This design was run with modified .lib files in place of the original ASAP7 PDK's. Gate delays, capacitances and power were changed (see the excerpt below), so these are not the results of the original ASAP7. The PDK's .lef, .gds and wire RC files are unchanged.

--- config.mk ---
export PLATFORM = asap7
export DESIGN_NAME = regfile_2r1w_sb
export DESIGN_NICKNAME = d
export VERILOG_FILES = /design/src/rtl/regfile_pkg.sv /design/src/rtl/regfile_scoreboard.sv /design/src/rtl/regfile_2r1w_sb.sv
export SDC_FILE = /design/constraint.sdc
export NUM_CORES = 1
export LEC_CHECK = 0
export BUFFER_PORTS_ARGS = -buffer_cell BUFx2_ASAP7_75t_R
export CAP_MARGIN = 5
export CORE_ASPECT_RATIO = 1.1
export CORE_MARGIN = 1
export CORE_UTILIZATION = 50
export CORNER = WC
export DETAILED_ROUTE_END_ITERATION = 16
export PLACE_DENSITY = 0.71
export SYNTH_ARGS = -nofsm -noshare
export SYNTH_HDL_FRONTEND = slang
export SYNTH_SLANG_ARGS = --single-unit
export WC_NLDM_LIB_FILES = /design/modified/asap7sc7p5t_AO_RVT_SS_nldm_211120.lib /design/modified/asap7sc7p5t_INVBUF_RVT_SS_nldm_220122.lib /design/modified/asap7sc7p5t_OA_RVT_SS_nldm_211120.lib /design/modified/asap7sc7p5t_SIMPLE_RVT_SS_nldm_211120.lib /design/modified/asap7sc7p5t_SEQ_RVT_SS_nldm_220123.lib
--- constraint.sdc ---
# times in ps, capacitances in fF
create_clock -name clk -period 1220 [get_ports clk]
set_input_delay 122 -clock clk [delete_from_list [all_inputs] [get_ports clk]]
set_output_delay 122 -clock clk [all_outputs]
set_load 10 [all_outputs]
--- src/rtl/regfile_pkg.sv ---
// Shared definitions for the two-read/one-write register file.
//
// Contents:
//   REGFILE_WIDTH / REGFILE_DEPTH  default data width and register count
//   REGFILE_MAX_DEPTH              largest supported register count
//   regfile_addr_t                 address type for the default depth
//   popcount()                     number of set bits, used for busy_cnt

package regfile_pkg;

    localparam int unsigned REGFILE_WIDTH     = 16;
    localparam int unsigned REGFILE_DEPTH     = 16;
    localparam int unsigned REGFILE_MAX_DEPTH = 256;

    typedef logic [$clog2(REGFILE_DEPTH)-1:0] regfile_addr_t;

    // Callers zero-extend their busy vector to REGFILE_MAX_DEPTH bits.
    function automatic int unsigned popcount(input logic [REGFILE_MAX_DEPTH-1:0] bits);
        int unsigned n;
        n = 0;
        for (int i = 0; i < REGFILE_MAX_DEPTH; i++) begin
            n += {31'b0, bits[i]};
        end
        return n;
    endfunction

endpackage

--- src/rtl/regfile_scoreboard.sv ---
// Busy scoreboard for regfile_2r1w_sb.
//
// Tracks one busy bit per register. A lock marks its register busy, a write releases its
// register; when both hit the same register in one cycle the lock wins. Also reports, for
// two read addresses, whether the register is still busy once this cycle's release is
// applied, and keeps a registered count of busy registers.
//
// Optional feature: REGFILE_ZERO_REG_EN -- locks on register 0 are ignored.
//
// Ports:
//   clk_i, rst_ni        clock, asynchronous active-low reset
//   wr_en_i, wr_addr_i   write (release) request
//   lock_en_i, lock_addr_i  lock request
//   rd_addr_i, rs_addr_i addresses to look up
//   rd_busy_o, rs_busy_o busy after release, before lock (combinational)
//   busy_cnt_o           registered number of busy registers

module regfile_scoreboard
    import regfile_pkg::*;
#(
    parameter int unsigned  DEPTH  = REGFILE_DEPTH,
    localparam int unsigned ADDR_W = $clog2(DEPTH),
    localparam int unsigned CNT_W  = $clog2(DEPTH + 1)
) (
    input  logic              clk_i,
    input  logic              rst_ni,
    input  logic              wr_en_i,
    input  logic [ADDR_W-1:0] wr_addr_i,
    input  logic              lock_en_i,
    input  logic [ADDR_W-1:0] lock_addr_i,
    input  logic [ADDR_W-1:0] rd_addr_i,
    input  logic [ADDR_W-1:0] rs_addr_i,
    output logic              rd_busy_o,
    output logic              rs_busy_o,
    output logic [CNT_W-1:0]  busy_cnt_o
);

    localparam logic [ADDR_W:0] DepthA = (ADDR_W + 1)'(DEPTH);

    logic [DEPTH-1:0] busy_q, busy_d;
    logic [CNT_W-1:0] busy_cnt_q;
    logic             release_ok, lock_ok;

    always_comb begin
        release_ok = wr_en_i && ({1'b0, wr_addr_i} < DepthA);
        lock_ok    = lock_en_i && ({1'b0, lock_addr_i} < DepthA);
`ifdef REGFILE_ZERO_REG_EN
        lock_ok    = lock_ok && (lock_addr_i != '0);
`endif
        busy_d = busy_q;
        if (release_ok) busy_d[wr_addr_i] = 1'b0;
        // Applied last so a same-cycle lock (new producer) overrides the release.
        if (lock_ok) busy_d[lock_addr_i] = 1'b1;
    end

    // Out-of-range addresses are never busy; a same-cycle write releases the register.
    always_comb begin
        rd_busy_o = 1'b0;
        rs_busy_o = 1'b0;
        if ({1'b0, rd_addr_i} < DepthA) begin
            rd_busy_o = busy_q[rd_addr_i] && !(release_ok && (wr_addr_i == rd_addr_i));
        end
        if ({1'b0, rs_addr_i} < DepthA) begin
            rs_busy_o = busy_q[rs_addr_i] && !(release_ok && (wr_addr_i == rs_addr_i));
        end
    end

    always_ff @(posedge clk_i or negedge rst_ni) begin
        if (!rst_ni) begin
            busy_q     <= '0;
            busy_cnt_q <= '0;
        end else begin
            busy_q     <= busy_d;
            busy_cnt_q <= CNT_W'(popcount(REGFILE_MAX_DEPTH'(busy_d)));
        end
    end

    assign busy_cnt_o = busy_cnt_q;

endmodule

--- src/rtl/regfile_2r1w_sb.sv ---
// Two-read/one-write register file with registered reads, write-to-read bypass and a
// per-register busy scoreboard.
//
// Optional feature: REGFILE_ZERO_REG_EN -- register 0 reads as 0, ignores writes, is
// never forwarded by the bypass and can never be locked.
//
// Ports:
//   clk, rst_n           clock (rising edge), asynchronous active-low reset
//   rd_en, rd_addr       read port rd
//   rs_en, rs_addr       read port rs
//   wr_en, wr_addr, wr_data  write port; a write also releases busy[wr_addr]
//   lock_en, lock_addr   mark a register busy (destination issued)
//   rd_data, rs_data     registered read data
//   valid                registered: every enabled read returned non-busy data
//   busy_cnt             registered number of busy registers

module regfile_2r1w_sb
    import regfile_pkg::*;
#(
    parameter int unsigned  WIDTH  = REGFILE_WIDTH,
    parameter int unsigned  DEPTH  = REGFILE_DEPTH,
    localparam int unsigned ADDR_W = $clog2(DEPTH),
    localparam int unsigned CNT_W  = $clog2(DEPTH + 1)
) (
    input  logic              clk,
    input  logic              rst_n,
    input  logic              rd_en,
    input  logic [ADDR_W-1:0] rd_addr,
    input  logic              rs_en,
    input  logic [ADDR_W-1:0] rs_addr,
    input  logic              wr_en,
    input  logic [ADDR_W-1:0] wr_addr,
    input  logic [WIDTH-1:0]  wr_data,
    input  logic              lock_en,
    input  logic [ADDR_W-1:0] lock_addr,
    output logic [WIDTH-1:0]  rd_data,
    output logic [WIDTH-1:0]  rs_data,
    output logic              valid,
    output logic [CNT_W-1:0]  busy_cnt
);

    localparam logic [ADDR_W:0] DepthA = (ADDR_W + 1)'(DEPTH);

    logic [WIDTH-1:0] mem_q [DEPTH];
    logic [WIDTH-1:0] rd_data_q, rd_data_d, rs_data_q, rs_data_d;
    logic [WIDTH-1:0] rd_val, rs_val;
    logic             valid_q, valid_d;
    logic             wr_ok;
    logic             rd_busy, rs_busy;

    regfile_scoreboard #(
        .DEPTH (DEPTH)
    ) u_scoreboard (
        .clk_i       (clk),
        .rst_ni      (rst_n),
        .wr_en_i     (wr_en),
        .wr_addr_i   (wr_addr),
        .lock_en_i   (lock_en),
        .lock_addr_i (lock_addr),
        .rd_addr_i   (rd_addr),
        .rs_addr_i   (rs_addr),
        .rd_busy_o   (rd_busy),
        .rs_busy_o   (rs_busy),
        .busy_cnt_o  (busy_cnt)
    );

    always_comb begin
        wr_ok = wr_en && ({1'b0, wr_addr} < DepthA);
`ifdef REGFILE_ZERO_REG_EN
        wr_ok = wr_ok && (wr_addr != '0);
`endif

        // Read muxes: out-of-range returns 0, a same-cycle write is forwarded.
        rd_val = '0;
        rs_val = '0;
        if ({1'b0, rd_addr} < DepthA) rd_val = mem_q[rd_addr];
        if ({1'b0, rs_addr} < DepthA) rs_val = mem_q[rs_addr];
`ifdef REGFILE_ZERO_REG_EN
        if (rd_addr == '0) rd_val = '0;
        if (rs_addr == '0) rs_val = '0;
`endif
        if (wr_ok && (wr_addr == rd_addr)) rd_val = wr_data;
        if (wr_ok && (wr_addr == rs_addr)) rs_val = wr_data;

        rd_data_d = rd_en ? rd_val : rd_data_q;
        rs_data_d = rs_en ? rs_val : rs_data_q;
        valid_d   = (rd_en || rs_en) && !(rd_en && rd_busy) && !(rs_en && rs_busy);
    end

    always_ff @(posedge clk or negedge rst_n) begin
        if (!rst_n) begin
            for (int i = 0; i < DEPTH; i++) begin
                mem_q[i] <= '0;
            end
        end else if (wr_ok) begin
            mem_q[wr_addr] <= wr_data;
        end
    end

    always_ff @(posedge clk or negedge rst_n) begin
        if (!rst_n) begin
            rd_data_q <= '0;
            rs_data_q <= '0;
            valid_q   <= 1'b0;
        end else begin
            rd_data_q <= rd_data_d;
            rs_data_q <= rs_data_d;
            valid_q   <= valid_d;
        end
    end

    assign rd_data = rd_data_q;
    assign rs_data = rs_data_q;
    assign valid   = valid_q;

endmodule

--- asap7_excerpts/config.mk ---
# From asap7/config.mk (excerpt)
# A value set with ?= is a default, which the design's own settings replace.
export DONT_USE_CELLS          = *x1p*_ASAP7* *xp*_ASAP7*
export DONT_USE_CELLS          += SDF* ICG*
export IO_PLACER_H             ?= M4
export IO_PLACER_V             ?= M5
export PLACE_DENSITY ?= 0.60
export MIN_ROUTING_LAYER       ?= M2
export MIN_CLK_ROUTING_LAYER   ?= M4
export MAX_ROUTING_LAYER       ?= M7
--- asap7_excerpts/tech.lef ---
# From asap7/lef/asap7_tech_1x_201209.lef (excerpt)
LAYER M1
  TYPE ROUTING ;
  DIRECTION VERTICAL ;
  PITCH 0.036 ;
  WIDTH 0.018 ;
END M1
LAYER M2
  TYPE ROUTING ;
  DIRECTION HORIZONTAL ;
  WIDTH 0.018 ;
  PITCH 0.045 0.036 ;
END M2
LAYER M3
  TYPE ROUTING ;
  DIRECTION VERTICAL ;
  PITCH 0.036 ;
  WIDTH 0.018 ;
END M3
LAYER M4
  TYPE ROUTING ;
  DIRECTION HORIZONTAL ;
  PITCH 0.048 ;
  WIDTH 0.024 ;
END M4
LAYER M5
  TYPE ROUTING ;
  DIRECTION VERTICAL ;
  PITCH 0.048 ;
  WIDTH 0.024 ;
END M5
LAYER M6
  TYPE ROUTING ;
  DIRECTION HORIZONTAL ;
  PITCH 0.064 ;
  WIDTH 0.032 ;
END M6
LAYER M7
  TYPE ROUTING ;
  DIRECTION VERTICAL ;
  PITCH 0.064 ;
  WIDTH 0.032 ;
  TYPE ROUTING ;
  DIRECTION VERTICAL ;
END M7
# From asap7/lef/asap7sc7p5t_28_R_1x_220121a.lef (excerpt)
SITE asap7sc7p5t
  CLASS CORE ;
  SIZE 0.054 BY 0.270 ;
END asap7sc7p5t
--- asap7_excerpts/setRC.tcl ---
# From asap7/setRC.tcl (excerpt)
# kohm/um and fF/um, for estimates until the routed wires are extracted.
set_layer_rc -layer M2 -resistance 4.62311E-02 -capacitance 1.84542E-01
set_layer_rc -layer M3 -resistance 3.63251E-02 -capacitance 1.53955E-01
set_layer_rc -layer M4 -resistance 2.03083E-02 -capacitance 1.89434E-01
set_layer_rc -layer M5 -resistance 1.93005E-02 -capacitance 1.71593E-01
set_layer_rc -layer M6 -resistance 1.18619E-02 -capacitance 1.76146E-01
set_layer_rc -layer M7 -resistance 1.25311E-02 -capacitance 1.47030E-01
set_wire_rc -signal -resistance 3.23151E-02 -capacitance 1.73323E-01
set_wire_rc -clock -resistance 5.13971E-02 -capacitance 1.44549E-01
--- asap7_excerpts/modified/cells.lib ---
/* modified .lib: these are not the original PDK's values */
/* An excerpt, not the whole library; the values are the modified ones that the flow read. Cells:
   for some kinds of gate, the type with the most total area after synthesis. It also covers part of
   the worst setup path after synthesis. Delay tables are given for some arcs of that path, cut to
   the rows and columns near its slews and loads. Where several tables fit an arc's edges, the
   slowest sets its delay; tables that set no delay on this path are left out. Further tables are
   examples, with their first few index points only. Units and nominal conditions, the same in each
   file, are given once. Other cells, attributes and tables are omitted. */
/* /design/modified/asap7sc7p5t_AO_RVT_SS_nldm_211120.lib (modified) */
library (asap7sc7p5t_AO_RVT_SS_nldm_211120) {
  delay_model : table_lookup;
  capacitive_load_unit (1,ff);
  leakage_power_unit : "1pW";
  time_unit : "1ps";
  voltage_unit : "1V";
  nom_voltage : 0.63;
  lu_table_template (delay_template_7x7_x1) {
    variable_1 : input_net_transition;
    variable_2 : total_output_net_capacitance;
  }
  cell (AO21x1_ASAP7_75t_R) {
    area : 0.08748;
    leakage_power () {
      value : 2249.75;
    }
    pin (Y) {
      direction : output;
      function : "(A1 * A2) + (B)";
      timing () {
        related_pin : "A1";
        timing_sense : positive_unate;
        timing_type : combinational;
        cell_rise (delay_template_7x7_x1) {
          index_1 ("5, 10");
          index_2 ("0.72, 1.44");
          values ( \
            "16.6807, 20.2302", \
            "17.5343, 21.0859" \
          );
        }
      }
    }
    pin (A1) {
      direction : input;
      capacitance : 0.365299;
    }
    pin (A2) {
      direction : input;
      capacitance : 0.375059;
    }
    pin (B) {
      direction : input;
      capacitance : 0.37569;
    }
  }
}
/* /design/modified/asap7sc7p5t_INVBUF_RVT_SS_nldm_220122.lib (modified) */
library (asap7sc7p5t_INVBUF_RVT_SS_nldm_211120) {
  lu_table_template (delay_template_7x7_x1) {
    variable_1 : input_net_transition;
    variable_2 : total_output_net_capacitance;
  }
  power_lut_template (power_template_7x7_x1) {
    variable_1 : input_transition_time;
    variable_2 : total_output_net_capacitance;
  }
  cell (BUFx2_ASAP7_75t_R) {
    area : 0.0729;
    leakage_power () {
      value : 1263.55;
    }
    pin (Y) {
      direction : output;
      function : "A";
      timing () {
        related_pin : "A";
        timing_sense : positive_unate;
        timing_type : combinational;
        cell_fall (delay_template_7x7_x1) {
          index_1 ("5, 10, 20, 40");
          index_2 ("1.44, 2.88, 5.76");
          values ( \
            "33.2282, 38.8048, 48.2843", \
            "35.2106, 40.7693, 50.2622", \
            "39.5501, 45.1284, 54.6086", \
            "47.987, 53.5746, 63.0172" \
          );
        }
      }
      internal_power () {
        related_pin : "A";
        rise_power (power_template_7x7_x1) {
          index_1 ("5, 10");
          index_2 ("1.44, 2.88");
          values ( \
            "0.156105, 0.163215", \
            "0.153947, 0.160819" \
          );
        }
      }
    }
    pin (A) {
      direction : input;
      capacitance : 0.339355;
    }
  }
  cell (INVx1_ASAP7_75t_R) {
    area : 0.04374;
    leakage_power () {
      value : 883.947;
    }
    pin (Y) {
      direction : output;
      function : "!A";
      timing () {
        related_pin : "A";
        timing_sense : negative_unate;
        timing_type : combinational;
        cell_fall (delay_template_7x7_x1) {
          index_1 ("20, 40");
          index_2 ("0.72, 1.44");
          values ( \
            "13.7209, 17.7811", \
            "18.5018, 24.2395" \
          );
        }
      }
    }
    pin (A) {
      direction : input;
      capacitance : 0.497739;
    }
  }
}
/* /design/modified/asap7sc7p5t_OA_RVT_SS_nldm_211120.lib (modified) */
library (asap7sc7p5t_OA_RVT_SS_nldm_211120) {
  lu_table_template (delay_template_7x7_x1) {
    variable_1 : input_net_transition;
    variable_2 : total_output_net_capacitance;
  }
  power_lut_template (power_template_7x7_x1) {
    variable_1 : input_transition_time;
    variable_2 : total_output_net_capacitance;
  }
  cell (OA211x2_ASAP7_75t_R) {
    area : 0.11664;
    leakage_power () {
      value : 1436.62;
    }
    pin (Y) {
      direction : output;
      function : "(A1 * B * C) + (A2 * B * C)";
      internal_power () {
        related_pin : "C";
        when : "(!A1 * A2 * B)";
        rise_power (power_template_7x7_x1) {
          index_1 ("5, 10, 20");
          index_2 ("1.44, 2.88, 5.76");
          values ( \
            "0.15574, 0.159822, 0.165624", \
            "0.155008, 0.159101, 0.164958", \
            "0.153719, 0.158137, 0.163912" \
          );
        }
      }
    }
    pin (A1) {
      direction : input;
      capacitance : 0.407266;
    }
    pin (A2) {
      direction : input;
      capacitance : 0.433263;
    }
    pin (B) {
      direction : input;
      capacitance : 0.328448;
    }
    pin (C) {
      direction : input;
      capacitance : 0.33764;
    }
  }
  cell (OAI22x1_ASAP7_75t_R) {
    area : 0.1458;
    pin (Y) {
      direction : output;
      function : "(!A1 * !A2) + (!B1 * !B2)";
      timing () {
        related_pin : "A2";
        timing_sense : negative_unate;
        timing_type : combinational;
        when : "(!A1 * B1 * !B2)";
        cell_fall (delay_template_7x7_x1) {
          index_1 ("40, 80");
          index_2 ("0.72, 1.44, 2.88");
          values ( \
            "21.9986, 26.2065, 33.3771", \
            "28.8846, 34.6869, 44.1291" \
          );
        }
      }
    }
    pin (A1) {
      direction : input;
      capacitance : 0.887736;
    }
    pin (A2) {
      direction : input;
      capacitance : 1.01231;
    }
    pin (B1) {
      direction : input;
      capacitance : 0.810157;
    }
    pin (B2) {
      direction : input;
      capacitance : 0.934623;
    }
  }
}
/* /design/modified/asap7sc7p5t_SIMPLE_RVT_SS_nldm_211120.lib (modified) */
library (asap7sc7p5t_SIMPLE_RVT_SS_nldm_211120) {
  lu_table_template (delay_template_7x7_x1) {
    variable_1 : input_net_transition;
    variable_2 : total_output_net_capacitance;
  }
  cell (AND2x2_ASAP7_75t_R) {
    area : 0.08748;
    leakage_power () {
      value : 1851.94;
    }
    pin (Y) {
      direction : output;
      function : "(A * B)";
    }
    pin (A) {
      direction : input;
      capacitance : 0.349047;
    }
    pin (B) {
      direction : input;
      capacitance : 0.382503;
    }
  }
  cell (AND3x1_ASAP7_75t_R) {
    area : 0.08748;
    pin (Y) {
      direction : output;
      function : "(A * B * C)";
      timing () {
        related_pin : "C";
        timing_sense : positive_unate;
        timing_type : combinational;
        cell_fall (delay_template_7x7_x1) {
          index_1 ("10, 20");
          index_2 ("0.72, 1.44, 2.88");
          values ( \
            "24.633, 28.8245, 36.4131", \
            "28.3845, 32.5699, 40.1778" \
          );
        }
      }
    }
    pin (A) {
      direction : input;
      capacitance : 0.427961;
    }
    pin (B) {
      direction : input;
      capacitance : 0.398684;
    }
    pin (C) {
      direction : input;
      capacitance : 0.398068;
    }
  }
  cell (FAx1_ASAP7_75t_R) {
    area : 0.20412;
    leakage_power () {
      value : 2040.59;
    }
    pin (CON) {
      direction : output;
      function : "(!A * !B) + (!A * !CI) + (!B * !CI)";
    }
    pin (SN) {
      direction : output;
      function : "(A * B * !CI) + (A * !B * CI) + (!A * B * CI) + (!A * !B * !CI)";
      timing () {
        related_pin : "CI";
        timing_sense : non_unate;
        timing_type : combinational;
        cell_fall (delay_template_7x7_x1) {
          index_1 ("20, 40");
          index_2 ("0.72, 1.44");
          values ( \
            "42.2183, 57.7288", \
            "46.1236, 61.5371" \
          );
        }
      }
    }
    pin (A) {
      direction : input;
      capacitance : 1.19381;
    }
    pin (B) {
      direction : input;
      capacitance : 1.30624;
    }
    pin (CI) {
      direction : input;
      capacitance : 0.991231;
    }
  }
  cell (NAND2x1_ASAP7_75t_R) {
    area : 0.08748;
    leakage_power () {
      value : 1081.09;
    }
    pin (Y) {
      direction : output;
      function : "(!A) + (!B)";
      timing () {
        related_pin : "A";
        timing_sense : negative_unate;
        timing_type : combinational;
        cell_rise (delay_template_7x7_x1) {
          index_1 ("5, 10, 20");
          index_2 ("0.72, 1.44");
          values ( \
            "10.2654, 13.5204", \
            "11.393, 14.676", \
            "13.8191, 17.0821" \
          );
        }
      }
    }
    pin (A) {
      direction : input;
      capacitance : 0.693674;
    }
    pin (B) {
      direction : input;
      capacitance : 0.693333;
    }
  }
  cell (NOR2x1_ASAP7_75t_R) {
    area : 0.08748;
    leakage_power () {
      value : 973.822;
    }
    pin (Y) {
      direction : output;
      function : "(!A * !B)";
      timing () {
        related_pin : "A";
        timing_sense : negative_unate;
        timing_type : combinational;
        cell_rise (delay_template_7x7_x1) {
          index_1 ("5, 10, 20");
          index_2 ("0.72, 1.44, 2.88");
          values ( \
            "15.6181, 20.8262, 31.1287", \
            "17.446, 22.6928, 33.0376", \
            "20.6105, 25.8964, 36.3042" \
          );
        }
      }
    }
    pin (A) {
      direction : input;
      capacitance : 0.799174;
    }
    pin (B) {
      direction : input;
      capacitance : 0.812306;
    }
  }
  cell (OR3x1_ASAP7_75t_R) {
    area : 0.08748;
    leakage_power () {
      value : 1093.58;
    }
    pin (Y) {
      direction : output;
      function : "(A) + (B) + (C)";
    }
    pin (A) {
      direction : input;
      capacitance : 0.444835;
    }
    pin (B) {
      direction : input;
      capacitance : 0.413831;
    }
    pin (C) {
      direction : input;
      capacitance : 0.414253;
    }
  }
  cell (OR4x1_ASAP7_75t_R) {
    area : 0.10206;
    pin (Y) {
      direction : output;
      function : "(A) + (B) + (C) + (D)";
      timing () {
        related_pin : "D";
        timing_sense : positive_unate;
        timing_type : combinational;
        cell_fall (delay_template_7x7_x1) {
          index_1 ("10, 20");
          index_2 ("0.72, 1.44");
          values ( \
            "58.4892, 64.862", \
            "60.3021, 66.6831" \
          );
        }
      }
    }
    pin (A) {
      direction : input;
      capacitance : 0.44873;
    }
    pin (B) {
      direction : input;
      capacitance : 0.413003;
    }
    pin (C) {
      direction : input;
      capacitance : 0.409741;
    }
    pin (D) {
      direction : input;
      capacitance : 0.425206;
    }
  }
  cell (TIEHIx1_ASAP7_75t_R) {
    area : 0.04374;
    leakage_power () {
      value : 0.767394;
    }
    pin (H) {
      direction : output;
      function : "1";
    }
  }
  cell (XNOR2x2_ASAP7_75t_R) {
    area : 0.16038;
    pin (Y) {
      direction : output;
      function : "(A * B) + (!A * !B)";
      timing () {
        related_pin : "A";
        timing_sense : negative_unate;
        timing_type : combinational;
        when : "!B";
        cell_fall (delay_template_7x7_x1) {
          index_1 ("40, 80, 160");
          index_2 ("1.44, 2.88");
          values ( \
            "55.2903, 60.2361", \
            "63.1325, 68.1101", \
            "74.6365, 79.5683" \
          );
        }
      }
    }
    pin (A) {
      direction : input;
      capacitance : 0.595446;
    }
    pin (B) {
      direction : input;
      capacitance : 0.566802;
    }
  }
  cell (XOR2x2_ASAP7_75t_R) {
    area : 0.16038;
    leakage_power () {
      value : 2699.05;
    }
    pin (Y) {
      direction : output;
      function : "(A * !B) + (!A * B)";
    }
    pin (A) {
      direction : input;
      capacitance : 0.559188;
    }
    pin (B) {
      direction : input;
      capacitance : 0.594763;
    }
  }
}
/* /design/modified/asap7sc7p5t_SEQ_RVT_SS_nldm_220123.lib (modified) */
library (asap7sc7p5t_SEQ_RVT_SS_nldm_220123) {
  lu_table_template (delay_template_7x7) {
    variable_1 : input_net_transition;
    variable_2 : total_output_net_capacitance;
  }
  power_lut_template (passive_power_template_7x1) {
    variable_1 : input_transition_time;
  }
  cell (DFFASRHQNx1_ASAP7_75t_R) {
    area : 0.37908;
    leakage_power () {
      value : 4004.39;
    }
    pin (QN) {
      direction : output;
      function : "IQN";
      timing () {
        related_pin : "CLK";
        timing_sense : non_unate;
        timing_type : rising_edge;
        cell_rise (delay_template_7x7) {
          index_1 ("5, 10");
          index_2 ("0.72, 1.44, 2.88");
          values ( \
            "57.3124, 63.4918, 73.7385", \
            "58.7124, 64.9029, 75.1467" \
          );
        }
      }
    }
    pin (CLK) {
      direction : input;
      capacitance : 0.299448;
      internal_power () {
        when : "(!D * !RESETN * !SETN * !QN)";
        rise_power (passive_power_template_7x1) {
          index_1 ("5, 10");
          values ( \
            "0.180428, 0.179092" \
          );
        }
      }
    }
    pin (D) {
      direction : input;
      capacitance : 0.36419;
    }
    pin (RESETN) {
      direction : input;
      capacitance : 0.485777;
    }
    pin (SETN) {
      direction : input;
      capacitance : 0.708223;
    }
    ff (IQN,IQNN) {
      clear : "!SETN";
      clocked_on : "CLK";
      next_state : "!D";
      preset : "!RESETN";
    }
  }
}
The following results are with the modified .lib, not the original.
The excerpt's cells in the synthesized netlist:

Cells by type
* DFFASRHQNx1: number 310, area of all instances 117.515 sq um
* OA211x2: number 285, area of all instances 33.242 sq um
* BUFx2: number 432, area of all instances 31.493 sq um
* AO21x1: number 321, area of all instances 28.081 sq um
* NAND2x1: number 234, area of all instances 20.470 sq um
* NOR2x1: number 227, area of all instances 19.858 sq um
* OR3x1: number 96, area of all instances 8.398 sq um
* INVx1: number 177, area of all instances 7.742 sq um
* AND2x2: number 87, area of all instances 7.611 sq um
* OAI22x1: number 16, area of all instances 2.333 sq um
* FAx1: number 10, area of all instances 2.041 sq um
* OR4x1: number 19, area of all instances 1.939 sq um
* XOR2x2: number 8, area of all instances 1.283 sq um
* AND3x1: number 10, area of all instances 0.875 sq um
* XNOR2x2: number 3, area of all instances 0.481 sq um
* TIEHIx1: number 1, area of all instances 0.044 sq um
* types not in the excerpt (15): number 173, area of all instances 20.470 sq um
* all cells: number 2409, area of all instances 303.876 sq um

Worst setup path after synthesis, arc by arc:

No wires, ideal clock.

* kind: input -> register
* input arrival: 122.0 ps

Arcs
* BUFx2: timing arc A->Y, edge in and out fall->fall, input transition 0.0 ps, fanout 10, load 4.26 fF, cell delay 41.4 ps
* INVx1: timing arc A->Y, edge in and out fall->rise, input transition 34.1 ps, fanout 5, load 1.87 fF, cell delay 28.6 ps
* AND3x1: timing arc A->Y, edge in and out rise->rise, input transition 36.2 ps, fanout 4, load 1.56 fF, cell delay 49.3 ps
* AND2x2: timing arc B->Y, edge in and out rise->rise, input transition 32.8 ps, fanout 6, load 3.45 fF, cell delay 45.9 ps
* BUFx2: timing arc A->Y, edge in and out rise->rise, input transition 33.4 ps, fanout 10, load 4.82 fF, cell delay 55.5 ps
* OAI22x1: timing arc A2->Y, edge in and out rise->fall, input transition 48.0 ps, fanout 2, load 1.35 fF, cell delay 27.3 ps
* FAx1: timing arc CI->SN, edge in and out fall->rise, input transition 29.7 ps, fanout 2, load 1.09 fF, cell delay 47.9 ps
* XNOR2x2: timing arc A->Y, edge in and out rise->fall, input transition 52.0 ps, fanout 1, load 0.99 fF, cell delay 56.1 ps
* FAx1: timing arc CI->CON, edge in and out fall->rise, input transition 14.9 ps, fanout 2, load 1.80 fF, cell delay 31.4 ps
* FAx1: timing arc CON->SN, edge in and out rise->fall, input transition 58.5 ps, fanout 1, load 0.50 fF, cell delay 17.8 ps
* INVx1: timing arc A->Y, edge in and out fall->rise, input transition 25.4 ps, fanout 1, load 0.99 fF, cell delay 19.1 ps
* FAx1: timing arc CI->SN, edge in and out rise->fall, input transition 22.6 ps, fanout 1, load 0.50 fF, cell delay 37.9 ps
* INVx1: timing arc A->Y, edge in and out fall->rise, input transition 25.5 ps, fanout 1, load 0.99 fF, cell delay 19.1 ps
* FAx1: timing arc CI->CON, edge in and out rise->fall, input transition 22.6 ps, fanout 2, load 0.89 fF, cell delay 19.1 ps
* FAx1: timing arc CON->SN, edge in and out fall->rise, input transition 29.1 ps, fanout 1, load 0.50 fF, cell delay 15.6 ps
* INVx1: timing arc A->Y, edge in and out rise->fall, input transition 35.1 ps, fanout 1, load 0.99 fF, cell delay 19.3 ps
* FAx1: timing arc CI->CON, edge in and out fall->rise, input transition 19.7 ps, fanout 2, load 1.23 fF, cell delay 27.1 ps
* MAJx2: timing arc B->Y, edge in and out rise->rise, input transition 48.5 ps, fanout 5, load 2.75 fF, cell delay 38.0 ps
* XOR2x2: timing arc B->Y, edge in and out rise->fall, input transition 20.4 ps, fanout 1, load 0.39 fF, cell delay 35.6 ps
* AND3x1: timing arc C->Y, edge in and out fall->fall, input transition 12.1 ps, fanout 1, load 0.43 fF, cell delay 23.7 ps
* OR4x1: timing arc D->Y, edge in and out fall->fall, input transition 11.1 ps, fanout 1, load 0.34 fF, cell delay 55.3 ps
* BUFx2: timing arc A->Y, edge in and out fall->fall, input transition 18.6 ps, fanout 1, load 0.36 fF, cell delay 34.7 ps

* arrival: 867.8 ps
* data required time: 1211.3 ps
* setup slack: 343.5 ps

The following results are with the modified .lib, not the original.
==> impl_metrics.py <==
metrics = {
    "floorplanning": {
        "start_util_pct": 50.6,
        "row_count": 95,
        "design.core.area_um2": 601,
        "dieArea_um2": 710,
        "io_pins": 76,
        "dieWidth_um": 25.5,
        "die_h_um": 27.9,
    },
    "grt": {
        "grt_pass1_wl_mm": 11.2,
        "grt_pass1_vias": 18914,
        "grt_max_degree": 105,
        "grt_use_total_pct": 12.7,
        "gr-total-overflow": 0,
    },
    "run": {
        "maxCapViolations": 0,
    },
    "detailed_routing": {
        "ant_nets": 0,
        "firstDrtPassIters": 4,
        "drt_iter0_markers": 633,
        "via_per_inst": 8.39,
        "drcViolationCount": 0,
        "wirelength_mm": 7.62,
        "wl_per_cell_um": 2.95,
        "vias": 21689,
    },
    "setup_path": {
        "r2r-end": "u_scoreboard.busy_cnt_o[2]",
        "reg2regPathDepth": 14,
        "worstPathRequired_ps": 1338,
        "rrSetupSlack_ps": 583,
        "endpoint_kind": "flop",
        "start_kind": "input pin",
        "critPathKind": "in -> reg",
        "cp_max_fo": 33,
        "cp_data_arrival_time_ps": 873,
        "reg2reg_from": "u_scoreboard.busy_q[1]",
    },
    "sta": {
        "fmax_ghz": 1.32,
        "finClkSkew_ps": 10.5,
        "grt_setup_unrepaired": "no",
        "period_share_pct": 61.9,
        "finalWorstSetupSlack_ps": 465,
        "drv_slew": 0,
        "setup_viol": 0,
        "whs_ps": 29.0,
        "maxSlewHeadroom_pct": 9.64,
        "hold_viol_final": 0,
        "final.setup.tns_ps": 0,
        "period_minus_slack_ps": 755,
        "worst_slew_pin_slew_ps": 289,
    },
    "logic_synthesis": {
        "ys_types": 31,
        "synthArstFlopShare_pct": 100,
        "synth-seq-cells": 310,
        "ys_warn_count": 1,
        "synth_top_cell_area_share_pct": 38.7,
        "yosys-top-cells-count": "BUFx2 (432), AO21x1 (321), DFFASRHQNx1 (310)",
        "yosys_most_used_dff": "DFFASRHQNx1",
        "yosys.area.top_type": "DFFASRHQNx1",
        "synth_area_um2": 304,
        "synth.avg_cell_area_um2": 0.126,
        "synth_area_leaders": "DFFASRHQNx1 (39%), OA211x2 (11%), BUFx2 (10%)",
        "yosysMostFrequentCell": "BUFx2",
        "synth-seq-area-share_pct": 38.7,
        "synthCells": 2409,
    },
    "final_layout": {
        "n_antenna_cell": 0,
        "fillers": 3022,
        "drive_above_1_share_pct": 24.5,
        "area_delta_synth_final_pct": 1.28,
        "num-nets-final": 2428,
    },
    "clocking": {
        "htreeDepth": 1,
        "post-cts-setup-buffers": 0,
        "clkTransAtPathRegs_ps": 22,
        "root_buffer": "BUFx8",
        "cts_tree": "built",
        "cts_max_path_buffers": 3,
        "cts-resized-gates": 0,
        "cts.sinks": 310,
        "cts_buffers": 22,
        "clk_latency_ps": 147,
    },
    "place": {
        "gp_congestion": 0.585,
        "pre_cts_ws_ps": 330,
        "dp_hpwl_mm": 4.55,
        "io_buffers": 75,
    },
    "power_and_ir_drop": {
        "powerDensity_mw_per_mm2": 2670,
        "p_leak_nw": 2390,
        "vdd_drop_max_uv": 1120,
    },
    "hold_path": {
        "worstHoldPathType": "in -> async",
    },
    "outcome": {
        "status": "finished, final reports clean",
    },
}
[routing by layer]
layer  GRT usage [%]  up-vias  routed length (um)
M7                 0        -                   0
M6                 0        0                   0
M5              2.55        0                 210
M4              2.91      170                1140
M3              27.2     1861                3850
M2              29.4    12222                2420
M1                 -     7436                   -
[placed cells by master (no fill, tap or decap), types with 2 or more instances in the layout]
cell type / netlist / layout
AND2x2: 87 / 87
AND4x1: 6 / 6
BUFx16f: 0 / 20
XOR2x2: 8 / 8
OR3x1: 96 / 96
XNOR2x2: 3 / 3
BUFx4: 1 / 4
OA211x2: 285 / 285
OA222x2: 9 / 9
AOI211x1: 5 / 5
INVx2: 0 / 6
INVx1: 177 / 173
AND5x1: 5 / 5
BUFx6f: 14 / 42
DFFASRHQNx1: 310 / 310
BUFx8: 0 / 6
OR2x2: 4 / 4
OA21x2: 28 / 28
OAI21x1: 64 / 64
FAx1: 10 / 10
NAND2x1: 234 / 234
OAI22x1: 16 / 16
TIEHIx1: 1 / 310
BUFx4f: 4 / 5
NOR2x1: 227 / 227
OR4x1: 19 / 19
AND3x1: 10 / 10
AO21x1: 321 / 321
BUFx24: 0 / 4
BUFx2: 432 / 73
OR5x1: 2 / 2
[stage by stage]
| step | utilization (%) | total power, mW | instance area (um^2) | instances |
|---|---|---|---|---|
| detailed placement | 49.5 | 0.605 | 298 | 2545 |
| floorplan | - | 0.618 | 317 | 2718 |
| finish | 51.2 | 0.821 | 308 | 2586 |
| CTS | 51.2 | 0.818 | 308 | 2585 |
| global placement | 49.5 | 0.599 | 298 | 2545 |
| global route | 51.2 | 0.848 | 308 | 2586 |
[report_power, final]
| part | internal [mW] | switching, mW | total [mW] |
|---|---|---|---|
| sequential | 0.245 | 0.0425 | 0.288 |
| clock | 0.147 | 0.0676 | 0.214 |
| combinational | 0.172 | 0.144 | 0.318 |
[state kept, by name (all words and copies together) (netlist names)]
signal	count
valid	1
mem_q	256
rd_data	16
u_scoreboard.busy_q	16
u_scoreboard.busy_cnt_o	5
rs_data	16
[final cells by class]
cell class / instances / area (um^2) / share of cell area (%)
Multi-Input combinational cell: 1441 / 141 / 45.9
Tap cell: 190 / 5.54 / 1.80
Tie cell: 310 / 13.6 / 4.41
Timing Repair Buffer: 118 / 12.1 / 3.93
Sequential cell: 310 / 118 / 38.2
Inverter: 177 / 7.80 / 2.53
Clock inverter: 4 / 0.277 / 0.0900
Clock buffer: 36 / 9.56 / 3.11
[how the worst max path moves through the flow]
stage | cells after the start | startpoint | end
after floorplan | 20 | wr_addr[3] | u_scoreboard.busy_cnt_o[3]
after global placement | 18 | wr_addr[0] | u_scoreboard.busy_cnt_o[2]
after detailed placement | 15 | wr_addr[0] | u_scoreboard.busy_cnt_o[3]
after CTS | 15 | wr_addr[0] | u_scoreboard.busy_cnt_o[3]
after global routing | 15 | wr_addr[0] | u_scoreboard.busy_cnt_o[3]
final | 15 | wr_addr[0] | u_scoreboard.busy_cnt_o[3]
[cells by family (layout without fill, tap and decap cells)]
logic type,after synthesis,count (layout),synth area share [%]
xor+xnor,11,11,0.581
buf+inv,657,335,14.8
simple gates,690,690,20.1
compound gates,729,729,25.2
fa+ha+maj,11,11,0.715
other cells,1,310,0.0144
flops,310,310,38.7
[what timing repair did]
item	4_1_cts	5_1_grt
hold endpoints to repair	0	1
setup endpoints to repair	0	0
hold buffers	0	1
[worst max-delay path: stages]
cell	delay (ps)
BUFx2	53
NOR2x1	40
AND4x1	53
BUFx6f	65
OAI22x1	42
FAx1	62
INVx1	28
AND4x1	73
AO21x1	30
FAx1	58
FAx1	92
MAJx2	42
XOR2x2	44
AND3x1	35
OR4x1	25
(Power assumes the default switching activity.)
